$ cat config.mk
export PLATFORM = ihp-sg13g2
export DESIGN_NAME = alu_hs
export DESIGN_NICKNAME = d
export VERILOG_FILES = /design/src/rtl/alu_hs.sv
export SDC_FILE = /design/constraint.sdc
export NUM_CORES = 1
export LEC_CHECK = 0
export BUFFER_PORTS_ARGS = -buffer_cell sg13g2_buf_2
export CAP_MARGIN = 25
export CORE_UTILIZATION = 40
export DETAILED_ROUTE_END_ITERATION = 12
export GPL_ROUTABILITY_DRIVEN = 0
export PLACE_DENSITY = 0.59
export SLEW_MARGIN = 10
export SYNTH_ARGS = -nofsm -noshare
export SYNTH_HDL_FRONTEND = slang
export SYNTH_SLANG_ARGS = --single-unit
$ cat constraint.sdc
create_clock -name clk -period 2.2 [get_ports clk]
set_clock_uncertainty 0.15 [all_clocks]
set_input_delay 0.44 -clock clk [delete_from_list [all_inputs] [get_ports clk]]
set_output_delay 0.44 -clock clk [all_outputs]
set_load 0.05 [all_outputs]
$ cat src/rtl/alu_hs.sv
// -----------------------------------------------------------------------------
// alu_hs
//   Registered WIDTH-bit ALU with Z/N/C/V flags and valid/ready handshakes on
//   both the operand and the result side. Keeps the 4-bit opcode map of the
//   older combinational ALU. When ALU_MUL_EN is defined, op 1110 becomes a
//   WIDTH-cycle shift-add multiply. When it is not defined, op 1110 behaves
//   like op 1111 (~A).
//
//   Configuration macro: ALU_MUL_EN
//
//   Ports
//     clk        rising-edge clock
//     rst_n      asynchronous active-low reset
//     in_valid   operands and opcode present
//     in_ready   block accepts operands this cycle
//     a, b       operands (WIDTH bits)
//     sel        4-bit opcode
//     out_valid  res/flags valid
//     out_ready  consumer accepts the result
//     res        result (WIDTH bits)
//     flag_z     res == 0
//     flag_n     res[WIDTH-1]
//     flag_c     unsigned carry / borrow / multiply high-half nonzero
//     flag_v     signed overflow (add/sub/inc/dec only)
// -----------------------------------------------------------------------------
module alu_hs #(
    parameter int WIDTH = 8
) (
    input  logic             clk,
    input  logic             rst_n,
    input  logic             in_valid,
    output logic             in_ready,
    input  logic [WIDTH-1:0] a,
    input  logic [WIDTH-1:0] b,
    input  logic [3:0]       sel,
    output logic             out_valid,
    input  logic             out_ready,
    output logic [WIDTH-1:0] res,
    output logic             flag_z,
    output logic             flag_n,
    output logic             flag_c,
    output logic             flag_v
);

    localparam logic [WIDTH-1:0] ONE = WIDTH'(1);

    typedef struct packed {
        logic [WIDTH-1:0] r;
        logic             c;
        logic             v;
    } arith_t;

    // Overflow test: the WIDTH+1 signed result must equal the sign extension
    // of its own low WIDTH bits.
    function automatic arith_t add_op(input logic [WIDTH-1:0] x,
                                      input logic [WIDTH-1:0] y);
        arith_t                o;
        logic        [WIDTH:0] u;
        logic signed [WIDTH:0] s;
        u   = {1'b0, x} + {1'b0, y};
        s   = $signed({x[WIDTH-1], x}) + $signed({y[WIDTH-1], y});
        o.r = u[WIDTH-1:0];
        o.c = u[WIDTH];
        o.v = (s != $signed({s[WIDTH-1], s[WIDTH-1:0]}));
        return o;
    endfunction

    // Borrow falls out as bit WIDTH of the zero-extended difference.
    function automatic arith_t sub_op(input logic [WIDTH-1:0] x,
                                      input logic [WIDTH-1:0] y);
        arith_t                o;
        logic        [WIDTH:0] u;
        logic signed [WIDTH:0] s;
        u   = {1'b0, x} - {1'b0, y};
        s   = $signed({x[WIDTH-1], x}) - $signed({y[WIDTH-1], y});
        o.r = u[WIDTH-1:0];
        o.c = u[WIDTH];
        o.v = (s != $signed({s[WIDTH-1], s[WIDTH-1:0]}));
        return o;
    endfunction

`ifdef ALU_MUL_EN
    typedef enum logic {IDLE = 1'b0, MUL = 1'b1} state_t;
`else
    typedef enum logic {IDLE = 1'b0} state_t;
`endif

    state_t           state_q;
    state_t           state_d;
    logic             xfer;
    logic             is_mul;
    arith_t           alu;

    logic [WIDTH-1:0] res_p1;
    logic             flag_z_p1;
    logic             flag_n_p1;
    logic             flag_c_p1;
    logic             flag_v_p1;
    logic             vld_p1;

    assign in_ready = (state_q == IDLE) && (!vld_p1 || out_ready);
    assign xfer     = in_valid && in_ready;

    // ---- stage p0: opcode decode / single-cycle datapath (combinational) ----
    always_comb begin
        alu = '0;
        case (sel)
            4'b0000: alu.r = ~a;
            4'b0001: alu.r = ~b;
            4'b0010: alu.r = a & b;
            4'b0011: alu.r = ~(a & b);
            4'b0100: alu.r = a | b;
            4'b0101: alu.r = ~(a | b);
            4'b0110: alu.r = a ^ b;
            4'b0111: alu.r = ~(a ^ b);
            4'b1000: alu   = add_op(a, ONE);
            4'b1001: alu   = sub_op(a, ONE);
            4'b1010: alu   = add_op(b, ONE);
            4'b1011: alu   = sub_op(b, ONE);
            4'b1100: alu   = add_op(a, b);
            4'b1101: alu   = sub_op(b, a);
            // 1110 without the multiplier, and 1111: ~A
            default: alu.r = ~a;
        endcase
    end

`ifdef ALU_MUL_EN
    localparam int CW = $clog2(WIDTH) + 1;

    logic [2*WIDTH-1:0] acc_p0;
    logic [2*WIDTH-1:0] mc_p0;
    logic [WIDTH-1:0]   mp_p0;
    logic [CW-1:0]      cnt_p0;
    logic [2*WIDTH-1:0] acc_nxt;
    logic               last_step;

    assign is_mul    = (sel == 4'b1110);
    assign last_step = (state_q == MUL) && (cnt_p0 == CW'(WIDTH - 1));
    // The last step's sum is the full product, so the result loads on the
    // same edge that completes the final step.
    assign acc_nxt   = acc_p0 + (mp_p0[0] ? mc_p0 : '0);

    // ---- stage p0: shift-add multiplier, one partial product per cycle ----
    always_ff @(posedge clk or negedge rst_n) begin
        if (!rst_n) begin
            acc_p0 <= '0;
            mc_p0  <= '0;
            mp_p0  <= '0;
            cnt_p0 <= '0;
        end else if (xfer && is_mul) begin
            acc_p0 <= '0;
            mc_p0  <= {{WIDTH{1'b0}}, a};
            mp_p0  <= b;
            cnt_p0 <= '0;
        end else if (state_q == MUL) begin
            acc_p0 <= acc_nxt;
            mc_p0  <= mc_p0 << 1;
            mp_p0  <= mp_p0 >> 1;
            cnt_p0 <= last_step ? '0 : cnt_p0 + CW'(1);
        end
    end
`else
    assign is_mul = 1'b0;
`endif

    always_comb begin
        state_d = state_q;
`ifdef ALU_MUL_EN
        case (state_q)
            IDLE:    if (xfer && is_mul) state_d = MUL;
            MUL:     if (last_step)      state_d = IDLE;
            default: state_d = IDLE;
        endcase
`endif
    end

    always_ff @(posedge clk or negedge rst_n) begin
        if (!rst_n) begin
            state_q <= IDLE;
        end else begin
            state_q <= state_d;
        end
    end

    // ---- stage p1: result register, held while the consumer stalls ----
    always_ff @(posedge clk or negedge rst_n) begin
        if (!rst_n) begin
            res_p1    <= '0;
            flag_z_p1 <= 1'b0;
            flag_n_p1 <= 1'b0;
            flag_c_p1 <= 1'b0;
            flag_v_p1 <= 1'b0;
            vld_p1    <= 1'b0;
        end else if (xfer && !is_mul) begin
            res_p1    <= alu.r;
            flag_z_p1 <= (alu.r == '0);
            flag_n_p1 <= alu.r[WIDTH-1];
            flag_c_p1 <= alu.c;
            flag_v_p1 <= alu.v;
            vld_p1    <= 1'b1;
`ifdef ALU_MUL_EN
        end else if (last_step) begin
            res_p1    <= acc_nxt[WIDTH-1:0];
            flag_z_p1 <= (acc_nxt[WIDTH-1:0] == '0);
            flag_n_p1 <= acc_nxt[WIDTH-1];
            flag_c_p1 <= |acc_nxt[2*WIDTH-1:WIDTH];
            flag_v_p1 <= 1'b0;
            vld_p1    <= 1'b1;
`endif
        end else if (out_ready) begin
            // Also covers a multiply issue: in_ready guaranteed the old
            // result was either absent or being drained on this edge.
            vld_p1    <= 1'b0;
        end
    end

    assign res       = res_p1;
    assign flag_z    = flag_z_p1;
    assign flag_n    = flag_n_p1;
    assign flag_c    = flag_c_p1;
    assign flag_v    = flag_v_p1;
    assign out_valid = vld_p1;

endmodule

Word-level counts from Yosys, hierarchy flattened
Cells that the tools add are included.

storage, ports and cells
  output and inout port bits = 14
  input port bits = 24
  register bits after elaboration = 13

operators by class
  add/sub/neg operators = 12
  bitwise logic cells = 8
  equal/unequal tests = 19
  reductions and logical operators = 5
  multiplexer cells = 4

operator list
  kind                   count
  $pmux W8 S13           1
  $not A8 Y8             5
  $eq A4 B4 Y1 const B   6
  $add A8 B1 Y9 const B  2
  $add A8 B2 Y9 const B  2
  $add A8 B8 Y9          2
  $sub A8 B1 Y9 const B  2
  $sub A8 B2 Y9 const B  2
  $sub A8 B8 Y9          2
  $eq A4 B3 Y1 const B   4
  $pmux W2 S6            1
  $and A8 B8 Y8          1
  $eq A4 B2 Y1 const B   2
  $logic_not A8 Y1       1
  $or A8 B8 Y8           1
  $xor A8 B8 Y8          1
  $ne A1 B1 Y1           6
  $eq A4 B1 Y1 const B   1
  $mux W1                2
  $reduce_bool A2 Y1     1
  $logic_and A1 B1 Y1    1
  $logic_not A1 Y1       1
  $logic_or A1 B1 Y1     1

Depth between registers and ports, before layout
Gate-level depths: netlist of the first run.

  depth after elaboration = 4
  depth in mapped cells = 11

Least setup slack after synthesis of the first run
No wires, ideal clock.

  path type = input to register
  from = input port b[2]
  to = register res_p1[7] (netlist: res[7])
  data arrival time = 1.670 ns
  stages on the path = 11
  library setup time = 0.124 ns
  data required time = 1.926 ns
  setup slack = 0.256 ns
  path through = buf_8 -> nand2b_2 -> nand3_1 -> a221oi_1 -> buf_2 -> o21ai_1 -> a221oi_1 -> nand3b_1 -> a22oi_1 -> or4_1 -> mux2_1

between the ends
  word-level cells in the longest chain between the ends = 2
  elaborated cells between the ends (all ways) = 5

ends and longest elaborated chain
  what                                         line  RTL
  start: declaration                           34    input logic [WIDTH-1:0] b,
  $add A8 B1 Y9, or another cell as far along  60    u = {1'b0, x} + {1'b0, y};
  $pmux W8 S13 (*)                             107   case (sel)
  end signal: assignment                       195   res_p1 <= alu.r;
  end: declaration                             94    logic [WIDTH-1:0] res_p1;

Every way passes the cells marked *; elsewhere a longest branch is shown, timed or not.
A chain may end at the register's enable or synchronous reset.

Worst setup path in the final report of the first run
  from = input port b[1]
  to = register flag_z_p1 (netlist: flag_z)

between the ends
  word-level cells in the longest chain between the ends = 4
  elaborated cells between the ends (all ways) = 13

ends and longest elaborated chain
  what                                                   line  RTL
  branches (longest 2 deep; another with $add A8 B1 Y9)  n/a
  $pmux W8 S13 (*)                                       107
  $logic_not A8 Y1 (*)                                   196   flag_z_p1 <= (alu.r == '0);
  end signal: assignment                                 196
  end: declaration                                       95    logic flag_z_p1;

Every way passes the cells marked *.

==> reports/results.tsv, run 1 <==
stage	metric	value	unit
sta	setup tns final	0	ps
global_route	Overall Global Routing Usage	0.0773	
global_route	initial antenna violation count	0	
cts	PostCTS Resize Cnt	0	
detailed_routing	DRC Markers	0	
layout	Filler Cell Count	841	
floorplan	# Taps	0	
layout	area of the multi-input gates	0.00376	mm²
layout	ANT cells	0	
detailed_routing	drt total wl	12.4	mm
cts	H-Tree Level Count	1	
layout	fin util	0.454	
power	PwrDens	158	mW/mm²
cts	Bufs on Longest Clock Path	2	
worst_setup_path	Setup crit start kind	primary input	
cts	Root Driver	buf_4	
sta	Max Freq	502	MHz
power	Reg power frac	0.394	
sta	Final setup viols	0	
logic_synthesis	post-synthesis sequential area ratio	0.118	
flow_run	max cap viols	0	
detailed_routing	final antenna-violating net count	0	
layout	most common cell after layout, fill and taps aside	buf_1	
detailed_routing	DR vias	3513	
logic_synthesis	Netlist cell types	31	
floorplan	row cnt	29	
logic_synthesis	post-synthesis cell type with the largest combined area	dfrbpq_1	
cts	clock sink total	12	
sta	Final Hold Viols	0	
logic_synthesis	synth top area cells	dfrbpq_1 (12%), o21ai_1 (9.5%), nor2_1 (6.7%), a21oi_1 (5.6%), a22oi_1 (5.4%)	
status	outcome	completed	
detailed_routing	drt first-iter violations	305	
sta	hold slack	137	ps
worst_setup_path	FF-to-FF path depth	8	
worst_hold_path	worst hold path class	reg -> reg	
global_route	total gr overflow	0	
layout	layout cell share with drive strength beyond 1	0.0965	
global_route	first-pass GRT wire length	20.1	mm
sta	final period utilization	0.906	
logic_synthesis	Synth top area share	0.118	
power	Worst IR Drop VDD	3560	µV
logic_synthesis	syn avg cell area	10.7	µm²
power	Comb pwr share	0.500	
layout	leading cell types in the layout, fill and taps excluded	buf_1 (77), o21ai_1 (52), nor2_1 (46)	
floorplan	die area	0.0215	mm²
power	Sw Pwr	324	µW
floorplan	Die X	147	µm
sta	Slew Viols, Final	0	
detailed_routing	Avg WL per Cell	23.1	µm
worst_hold_path	hold path depth	2	
worst_setup_path	critical path peak fanout	6	
logic_synthesis	Main synth FF type	dfrbpq_1	
layout	FF/Latch Area	588	µm²
worst_setup_path	CP endpoint kind	register	
floorplan	Ports	38	
placed_design	port bufs	37	
floorplan	Die Height	147	µm
layout	Area Growth Syn to Fin	10.7	%
detailed_routing	TritonRoute pass-1 iters	4	
sta	max-fanout violation count	0	
sta	RSZ-0062 raised after global routing	false	
cts	post-CTS setup buffer count	0	
sta	Worst-Margin Slew	352	ps
placed_design	placed cells	536	
sta	post-layout min period	1990	ps
layout	non-filler instance count after layout	539	
cts	Worst-path clk slew	40	ps
placed_design	hpwl dp	10.4	mm
power	Int Power	546	µW
global_route	via count of the first global-routing pass	3347	
cts	hold_buf cts	0	
floorplan	core area	0.0122	mm²
floorplan	Initial Util	0.410	
global_route	pin count of the biggest net entering global routing	9	
cts	Worst-Skew Late Latency	170	ps
cts	total CTS buffers	3	
power	Net Sw Frac	0.373	
logic_synthesis	Mapped Area	0.00498	mm²
worst_setup_path	Worst Path Required	2090	ps
logic_synthesis	Synth Register Bits	12	
detailed_routing	vias per cell	6.52	
logic_synthesis	Synth Instances	465	
power	Pleak	421	nW
sta	max_slew headroom	0.860	
power	Clk pwr share	0.105	
worst_setup_path	WP data arrival	1880	ps
layout	nets@finish	565	
logic_synthesis	Synth Warn #	1	
worst_setup_path	critical path type	in -> reg	
cts	CTS tree	done	
logic_synthesis	Syn Nets	489	
[power groups by stage]
| stage | clock network (mW) | registers [mW] | logic [mW] |
|---|---|---|---|
| 2_1_floorplan | 0 | 0.403 | 0.259 |
| 3_3_place_gp | 0 | 0.347 | 0.428 |
| 3_5_place_dp | 0 | 0.347 | 0.433 |
| 4_1_cts | 0.0943 | 0.344 | 0.434 |
| 5_1_grt | 0.102 | 0.347 | 0.477 |
| 6_report | 0.0917 | 0.343 | 0.436 |
[cells in the mapped netlist, types with 5 or more instances]
| cell type | number |
|---|---|
| a21o_1 | 5 |
| or3_1 | 8 |
| xnor2_1 | 11 |
| nand2b_1 | 22 |
| inv_1 | 25 |
| nand2_1 | 37 |
| nand3_1 | 21 |
| and3_1 | 10 |
| a221oi_1 | 18 |
| buf_1 | 32 |
| a22oi_1 | 25 |
| nand4_1 | 8 |
| buf_2 | 12 |
| or2_1 | 8 |
| nor3_1 | 22 |
| nor2b_1 | 12 |
| nor2_1 | 46 |
| dfrbpq_1 | 12 |
| a21oi_1 | 31 |
| o21ai_1 | 52 |
| xor2_1 | 5 |
| mux2_1 | 10 |
| and2_1 | 11 |
[per-layer routing]
metal	track usage	vias up	share of wire	wire [µm]
Metal5	0	-	0	0
Metal4	0.000215	0	0.041	512
Metal3	0.124	98	0.48	5950
Metal2	0.193	1624	0.48	5980
Metal1	-	1791	-	-
[sequential cells by signal (all words and copies together) (netlist names)]
signal     count
res            8
out_valid      1
flag_v         1
flag_c         1
flag_z         1
[logic make-up (layout without fill, tap and decap cells)]
group | count (synthesis) | after routing | synth area share
xor+xnor | 16 | 16 | 0.0466
flops | 12 | 12 | 0.118
mux | 11 | 11 | 0.0441
compound gates | 132 | 132 | 0.274
buf+inv | 77 | 151 | 0.126
simple gates | 217 | 217 | 0.391
[stage by stage]
| stage | area (µm²) | power [mW] | setup slack [ps] |
|---|---|---|---|
| after floorplan | 4980 | 0.662 | 256 |
| after global placement | 5470 | 0.775 | 65.4 |
| after detailed placement | 5470 | 0.780 | 41.2 |
| after CTS | 5510 | 0.873 | 218 |
| after global routing | 5510 | 0.926 | 39.0 |
| final | 5510 | 0.870 | 207 |
[layout make-up]
type                       instances  area share
clock buffer                       3     0.00790
inverter                          25      0.0247
multi-input combinational        376       0.683
sequential                        12       0.107
timing repair buffer             123       0.178
[path summary, 6_finish.rpt]
kind / slack (ps) / start / end
min reg2reg: 140 / res[5]$_DFFE_PN0P_ / res[5]$_DFFE_PN0P_
min in group asynchronous: 320 / rst_n / flag_c$_DFFE_PN0P_
max in group asynchronous: 1290 / rst_n / res[1]$_DFFE_PN0P_
min: 140 / res[5]$_DFFE_PN0P_ / res[5]$_DFFE_PN0P_
max reg2reg: 610 / out_valid$_DFFE_PN0P_ / flag_z$_DFFE_PN0P_
max: 210 / b[1] / flag_z$_DFFE_PN0P_
[critical path, cell delays in order]
cell      delay (ps)
buf_2             80
buf_1            150
buf_1            150
xnor2_1           80
mux2_1           120
a22oi_1           90
o21ai_1           90
a221oi_1         200
nand2_1           90
nor3_1           150
nand4_1          150
o21ai_1          110
Note: power is estimated with default switching activity, not from simulation.
==> run 2: changes to the inputs <==
ABC_AREA = 1   (was unset)
BUFFER_PORTS_ARGS = -buffer_cell sg13g2_buf_4   (was -buffer_cell sg13g2_buf_2)
PLACE_DENSITY = 0.6   (was 0.59)
==> run 2 against run 1 <==
  * Die area is 17% lower
  * Final cell count fell by 13%
  * Synthesized cell count decreased by 12%
  * Sequential power rose by 2%
  * Core utilization rose by 4.4 points
  * Non-clock buffer count shrank 62
  * Critical path depth increased by 4
  * Fmax up 5.1%
  * Highest routed layer unchanged
  * Combinational power fell by 13%
==> reports/results.tsv, run 2 <==
stage	metric	value	unit
status	outcome	completed	
layout	final instance area	0.00460	mm²
worst_setup_path	Worst Path Required	2100	ps
cts	CTS tree	done	
sta	max-fanout violation count	0	
global_route	via count of the first global-routing pass	2670	
logic_synthesis	Netlist cell types	30	
cts	post-CTS setup buffer count	0	
sta	Final WS setup	303	ps
cts	Bufs on Longest Clock Path	2	
floorplan	Die Height	134	µm
cts	total CTS buffers	3	
floorplan	core area	0.00925	mm²
floorplan	die area	0.0178	mm²
placed_design	Placement Cell Area	0.00456	mm²
worst_setup_path	worst-path cell with the longest stage delay	inv_1	
placed_design	port bufs	37	
logic_synthesis	Synth Instances	407	
detailed_routing	DRC Markers	0	
logic_synthesis	most frequent cells after synthesis	nand2_1 (85), nor2_1 (70), inv_1 (59)	
layout	Area Growth Syn to Fin	18.5	%
power	Comb pwr share	0.462	
cts	clock sink total	12	
global_route	total gr overflow	0	
logic_synthesis	post-synthesis cell type with the largest combined area	nand2_1	
worst_setup_path	CP endpoint	flag_z$_DFFE_PN0P_	
sta	max_slew headroom	0.862	
sta	Max Freq	527	MHz
worst_setup_path	Top Family by Delay on Critical Path	simple AND/OR/NAND/NOR gates	
logic_synthesis	post-synthesis sequential area ratio	0.151	
floorplan	Die X	134	µm
sta	setup tns final	0	ps
worst_setup_path	WP data arrival	1800	ps
logic_synthesis	mux contribution to synthesized area	0.0140	
sta	Final setup viols	0	
placed_design	placed cells	465	
detailed_routing	drt total wl	9.96	mm
logic_synthesis	Synth top area share	0.159	
worst_setup_path	worst path cell trace	buf_4 > inv_1 > nor2_1 > nand2_1 > inv_1 > o21ai_1 > nand3_1 > nor3_1 > nor2b_1 > nand2_1 > nor2_1 > nand2_1 > nor2_1 > nor2b_2 > nand2_1 > nand2_1	
logic_synthesis	XOR/XNOR Fraction of Synth Area	0.0224	
sta	Final Hold Viols	0	
logic_synthesis	Mapped Area	0.00388	mm²
worst_setup_path	critical path type	in -> reg	
flow_run	max cap viols	0	
worst_setup_path	critical path peak fanout	5	
floorplan	row cnt	25	
power	Pleak	303	nW
layout	layout cell share with drive strength beyond 1	0.137	
global_route	initial antenna violation count	0	
worst_setup_path	flop2flop setup slack	730	ps
cts	Root Driver	buf_4	
layout	max reg flops	8	
power	total power	818	µW
worst_setup_path	FF-to-FF path depth	13	
logic_synthesis	main combinational cell family by area after synthesis	simple AND/OR/NAND/NOR gates	
cts	PostCTS Resize Cnt	0	
worst_setup_path	Crit path largest cell delay	150	ps
sta	Worst-Margin Slew	346	ps
detailed_routing	vias per cell	5.88	
sta	final period utilization	0.862	
cts	hold_buf cts	0	
detailed_routing	drt first-iter violations	161	
cts	Worst-Skew Late Latency	170	ps
layout	most common cell after layout, fill and taps aside	nand2_1	
sta	RSZ-0062 raised after global routing	false	
detailed_routing	DR vias	2752	
logic_synthesis	synth top area cells	nand2_1 (16%), dfrbpq_1 (15%), nor2_1 (13%), nand3_1 (9.1%), inv_1 (8.3%)	
worst_setup_path	worst r2r src	out_valid$_DFFE_PN0P_	
power	Sw Pwr	289	µW
logic_synthesis	Syn Nets	431	
layout	non-filler instance count after layout	468	
worst_setup_path	Crit path depth	16	
detailed_routing	TritonRoute pass-1 iters	4	
logic_synthesis	syn avg cell area	9.54	µm²
logic_synthesis	Main synth FF type	dfrbpq_1	
global_route	pin count of the biggest net entering global routing	9	
power	Reg power frac	0.427	
global_route	first-pass GRT wire length	15.5	mm
placed_design	hpwl dp	8.55	mm
detailed_routing	Avg WL per Cell	21.3	µm
floorplan	# Taps	0	
worst_setup_path	crit path buf inv count	3	
power	Int Power	529	µW
logic_synthesis	Synth Warn #	1	
sta	Slew Viols, Final	0	
cts	H-Tree Level Count	1	
power	PwrDens	178	mW/mm²
detailed_routing	final antenna-violating net count	0	
power	Worst IR Drop VDD	5540	µV
sta	post-layout min period	1900	ps
logic_synthesis	simple-gate share of the synthesized area	0.545	
cts	Worst-path clk slew	40	ps
worst_setup_path	CP startpoint	sel[2]	
global_route	Overall Global Routing Usage	0.0750	
worst_hold_path	worst hold path class	reg -> reg	
worst_setup_path	R2R Path End	flag_z$_DFFE_PN0P_	
logic_synthesis	post-synthesis compound-gate area fraction	0.169	
power	Net Sw Frac	0.353	
floorplan	Initial Util	0.420	
power	Clk pwr share	0.111	
floorplan	Ports	38	
worst_setup_path	CP endpoint kind	register	
worst_setup_path	Setup crit start kind	primary input	
logic_synthesis	Synth Register Bits	12	
worst_setup_path	cell repeated most along the worst path	nand2_1	
layout	ANT cells	0	
layout	leading cell types in the layout, fill and taps excluded	nand2_1 (85), nor2_1 (70), inv_1 (59)	
layout	nets@finish	494	
logic_synthesis	most frequent cell after synthesis	nand2_1	
placed_design	pre-CTS WS	104	ps
==> run 2: cell families after synthesis <==
| family | after synthesis |
|---|---|
| flops | 12 |
| compound gates | 66 |
| mux | 3 |
| simple gates | 255 |
| buf+inv | 65 |
| xor+xnor | 6 |
==> run 2: how the worst min path moves through the flow <==
stage | cells past startpoint | start | to
global route | 2 | res[2]$_DFFE_PN0P_ | res[2]$_DFFE_PN0P_
detailed placement | 2 | flag_z$_DFFE_PN0P_ | flag_z$_DFFE_PN0P_
finish | 2 | flag_z$_DFFE_PN0P_ | flag_z$_DFFE_PN0P_
CTS | 2 | flag_z$_DFFE_PN0P_ | flag_z$_DFFE_PN0P_
floorplan | 2 | flag_z$_DFFE_PN0P_ | flag_z$_DFFE_PN0P_
global placement | 2 | flag_z$_DFFE_PN0P_ | flag_z$_DFFE_PN0P_
==> run 2: per-stage QoR <==
step | hold slack, ps | util
6_report | 151 | 0.497
5_1_grt | 173 | 0.497
4_1_cts | 155 | 0.497
3_5_place_dp | 141 | 0.493
3_3_place_gp | 144 | 0.493
2_1_floorplan | 273 | -
==> run 2: per-layer routing <==
layer   global-route usage  vias to the layer above  wire (µm)
Metal3               0.125                       65       4650
Metal2               0.182                     1224       4860
Metal4                   0                        0        445
Metal5                   0                        -          0
Metal1                   -                     1463          -
==> run 2: power groups by stage <==
stage          Clock, mW  Sequential (mW)  Combinational (mW)
2_1_floorplan          0            0.412               0.177
3_3_place_gp           0            0.353               0.377
3_5_place_dp           0            0.353               0.378
4_1_cts           0.0927            0.350               0.379
5_1_grt           0.0994            0.353               0.411
6_report          0.0909            0.349               0.378
==> run 2: layout make-up <==
cell class	count	area, µm²
clock buffer	3	43.5
timing repair buffer	61	713
multi-input combinational	330	2910
fill	622	4650
inverter	62	343
sequential	12	588
==> run 2: worst min-delay path: cells and delay by family (launching register included) <==
family | cells | cell delay [ps]
flip-flops | 1 | 180
AND/OR/NAND/NOR | 2 | 80
==> run 3: changes to the inputs <==
--- a/config.mk
+++ b/config.mk
@@ -9,8 +9,10 @@
 export BUFFER_PORTS_ARGS = -buffer_cell sg13g2_buf_4
 export CAP_MARGIN = 25
-export CORE_UTILIZATION = 40
+export CELL_PAD_IN_SITES_DETAIL_PLACEMENT = 1
+export CELL_PAD_IN_SITES_GLOBAL_PLACEMENT = 2
+export CORE_UTILIZATION = 33
 export DETAILED_ROUTE_END_ITERATION = 12
 export GPL_ROUTABILITY_DRIVEN = 0
-export PLACE_DENSITY = 0.6
+export PLACE_DENSITY = 0.85
 export SLEW_MARGIN = 10
 export SYNTH_ARGS = -nofsm -noshare
==> constraint.sdc (replaced) <==
create_clock -name clk -period 2.2 [get_ports clk]
set_clock_uncertainty 0.15 [all_clocks]
set_input_delay 0.11 -clock clk [delete_from_list [all_inputs] [get_ports clk]]
set_output_delay 0.11 -clock clk [all_outputs]
set_load 0.05 [all_outputs]
==> run 3 against run 2 <==
  * Largest cell class unchanged
  * Critical path depth down 1
  * Die area grew 15%
  * Power rose by 1.5%
  * Sequential cell count is the same
  * Global-route usage up 0.27 points
  * Register-to-register slack worse by 60 ps
  * Combinational power up 2%
  * Non-clock buffer count is 14 lower
  * Via count increased by 0.47%
  * First-iteration DRC count grew 16%
  * Wire length is 16% higher
  * Clock power grew 3.9%
  * Largest power group unchanged
  * Critical endpoint unchanged
==> reports/results.tsv, run 3 (same netlist as run 2, synthesis figures left out) <==
stage	metric	value	unit
power	Pleak	402	nW
floorplan	Die Height	143	µm
worst_setup_path	Worst Path Required	2100	ps
floorplan	Ports	38	
floorplan	Initial Util	0.340	
detailed_routing	final antenna-violating net count	0	
global_route	initial antenna violation count	0	
worst_hold_path	worst hold path class	in -> reg	
global_route	via count of the first global-routing pass	2981	
sta	Worst-Margin Slew	426	ps
sta	max_slew headroom	0.830	
detailed_routing	TritonRoute pass-1 iters	4	
layout	leading cell types in the layout, fill and taps excluded	nand2_1 (85), nor2_1 (70), inv_1 (59)	
worst_setup_path	critical path peak fanout	5	
worst_setup_path	WP data arrival	1570	ps
sta	RSZ-0062 raised after global routing	false	
detailed_routing	uppermost routed layer	Metal4	
floorplan	Die X	143	µm
sta	Final setup viols	0	
worst_setup_path	flop2flop setup slack	670	ps
sta	max-fanout violation count	0	
placed_design	Placement Cell Area	0.00445	mm²
cts	post-CTS setup buffer count	0	
layout	Area Growth Syn to Fin	16.1	%
worst_setup_path	CP endpoint kind	register	
global_route	pin count of the biggest net entering global routing	9	
power	Worst IR Drop VDD	2510	µV
cts	CTS tree	done	
worst_setup_path	cell repeated most along the worst path	nand2_1	
worst_setup_path	Crit path largest cell delay	170	ps
layout	max reg flops	8	
placed_design	hpwl dp	9.88	mm
sta	Final WS setup	534	ps
placed_design	port bufs	37	
layout	most common cell after layout, fill and taps aside	nand2_1	
worst_setup_path	worst-path cell with the longest stage delay	nand4_1	
power	total power	830	µW
sta	post-layout min period	1670	ps
floorplan	# Taps	0	
flow_run	max cap viols	0	
sta	Final Hold Viols	0	
cts	H-Tree Level Count	1	
detailed_routing	Metal3 WL	5.23	mm
sta	Max Freq	600	MHz
floorplan	core area	0.0114	mm²
floorplan	row cnt	28	
layout	layout cell share with drive strength beyond 1	0.139	
worst_setup_path	Setup crit start kind	primary input	
global_route	total gr overflow	0	
placed_design	pre-CTS WS	344	ps
floorplan	die area	0.0206	mm²
cts	Root Driver	buf_4	
detailed_routing	DRT Metal2 WL	5.97	mm
sta	Slew Viols, Final	0	
detailed_routing	DRC Markers	0	
worst_setup_path	critical path type	in -> reg	
worst_setup_path	worst path cell trace	buf_4 > inv_1 > nor2_1 > nand2_1 > inv_1 > a21o_1 > o21ai_1 > nand4_1 > nor3_1 > nand3_1 > a21oi_1 > nand2_2 > nor2b_2 > nand2_1 > nand2_1	
global_route	first-pass GRT wire length	18.6	mm
cts	PostCTS Resize Cnt	0	
cts	hold_buf cts	1	
detailed_routing	Avg WL per Cell	25.4	µm
cts	Worst-Skew Late Latency	170	ps
detailed_routing	drt total wl	11.5	mm
cts	clock sink total	12	
layout	non-filler instance count after layout	454	
detailed_routing	vias per cell	6.09	
detailed_routing	drt first-iter violations	186	
sta	setup tns final	0	ps
cts	total CTS buffers	3	
sta	final period utilization	0.757	
placed_design	placed cells	450	
layout	ANT cells	0	
cts	Worst-path clk slew	40	ps
layout	final instance area	0.00451	mm²
cts	Bufs on Longest Clock Path	2	
detailed_routing	DR WL Metal4	313	µm
layout	nets@finish	480	
global_route	Overall Global Routing Usage	0.0777	
power	PwrDens	184	mW/mm²
detailed_routing	DR vias	2765	
status	outcome	completed	
run 3: cell count changes in the layout (fill, tap and decap cells not counted):
cell and delta:
buf_2 -1, buf_1 -14, dlygate4sd3_1 +1
run 3: metrics by stage:
step                utilization  hold slack [ps]
floorplan                     -             57.0
global placement          0.389              147
detailed placement        0.389              149
CTS                       0.394             37.6
global route              0.394             51.2
finish                    0.394             35.9
run 3: final cells by class:
class	instances	area [µm²]
timing repair buffer	47	619
multi-input combinational	330	2910
inverter	62	343
sequential	12	588
clock buffer	3	43.5
fill	952	6920
run 3: layer usage:
metal / track usage / vias to the layer above
Metal5: 0 / -
Metal4: 0 / 0
Metal3: 0.124 / 55
Metal2: 0.195 / 1278
Metal1: - / 1432
run 3: critical path, delay by kind of cell:
family	cells	cell delay (ps)
AOI/OAI and AO/OA	3	300
buffers and inverters	3	270
and+or+nand+nor	9	850
run 3: where the power goes:
part,switching [mW],total (mW),internal (mW)
registers,0.0143,0.350,0.335
clock network,0.0439,0.0944,0.0501
logic,0.245,0.387,0.141
total,0.304,0.830,0.527
run 3: final timing paths:
kind	startpoint	end	depth (start not counted)
max	sel[2]	flag_z$_DFFE_PN0P_	15
min	out_ready	out_valid$_DFFE_PN0P_	3
max reg2reg	out_valid$_DFFE_PN0P_	flag_z$_DFFE_PN0P_	13
min reg2reg	flag_z$_DFFE_PN0P_	flag_z$_DFFE_PN0P_	2
max in group asynchronous	rst_n	res[6]$_DFFE_PN0P_	3
min in group asynchronous	rst_n	res[2]$_DFFE_PN0P_	2
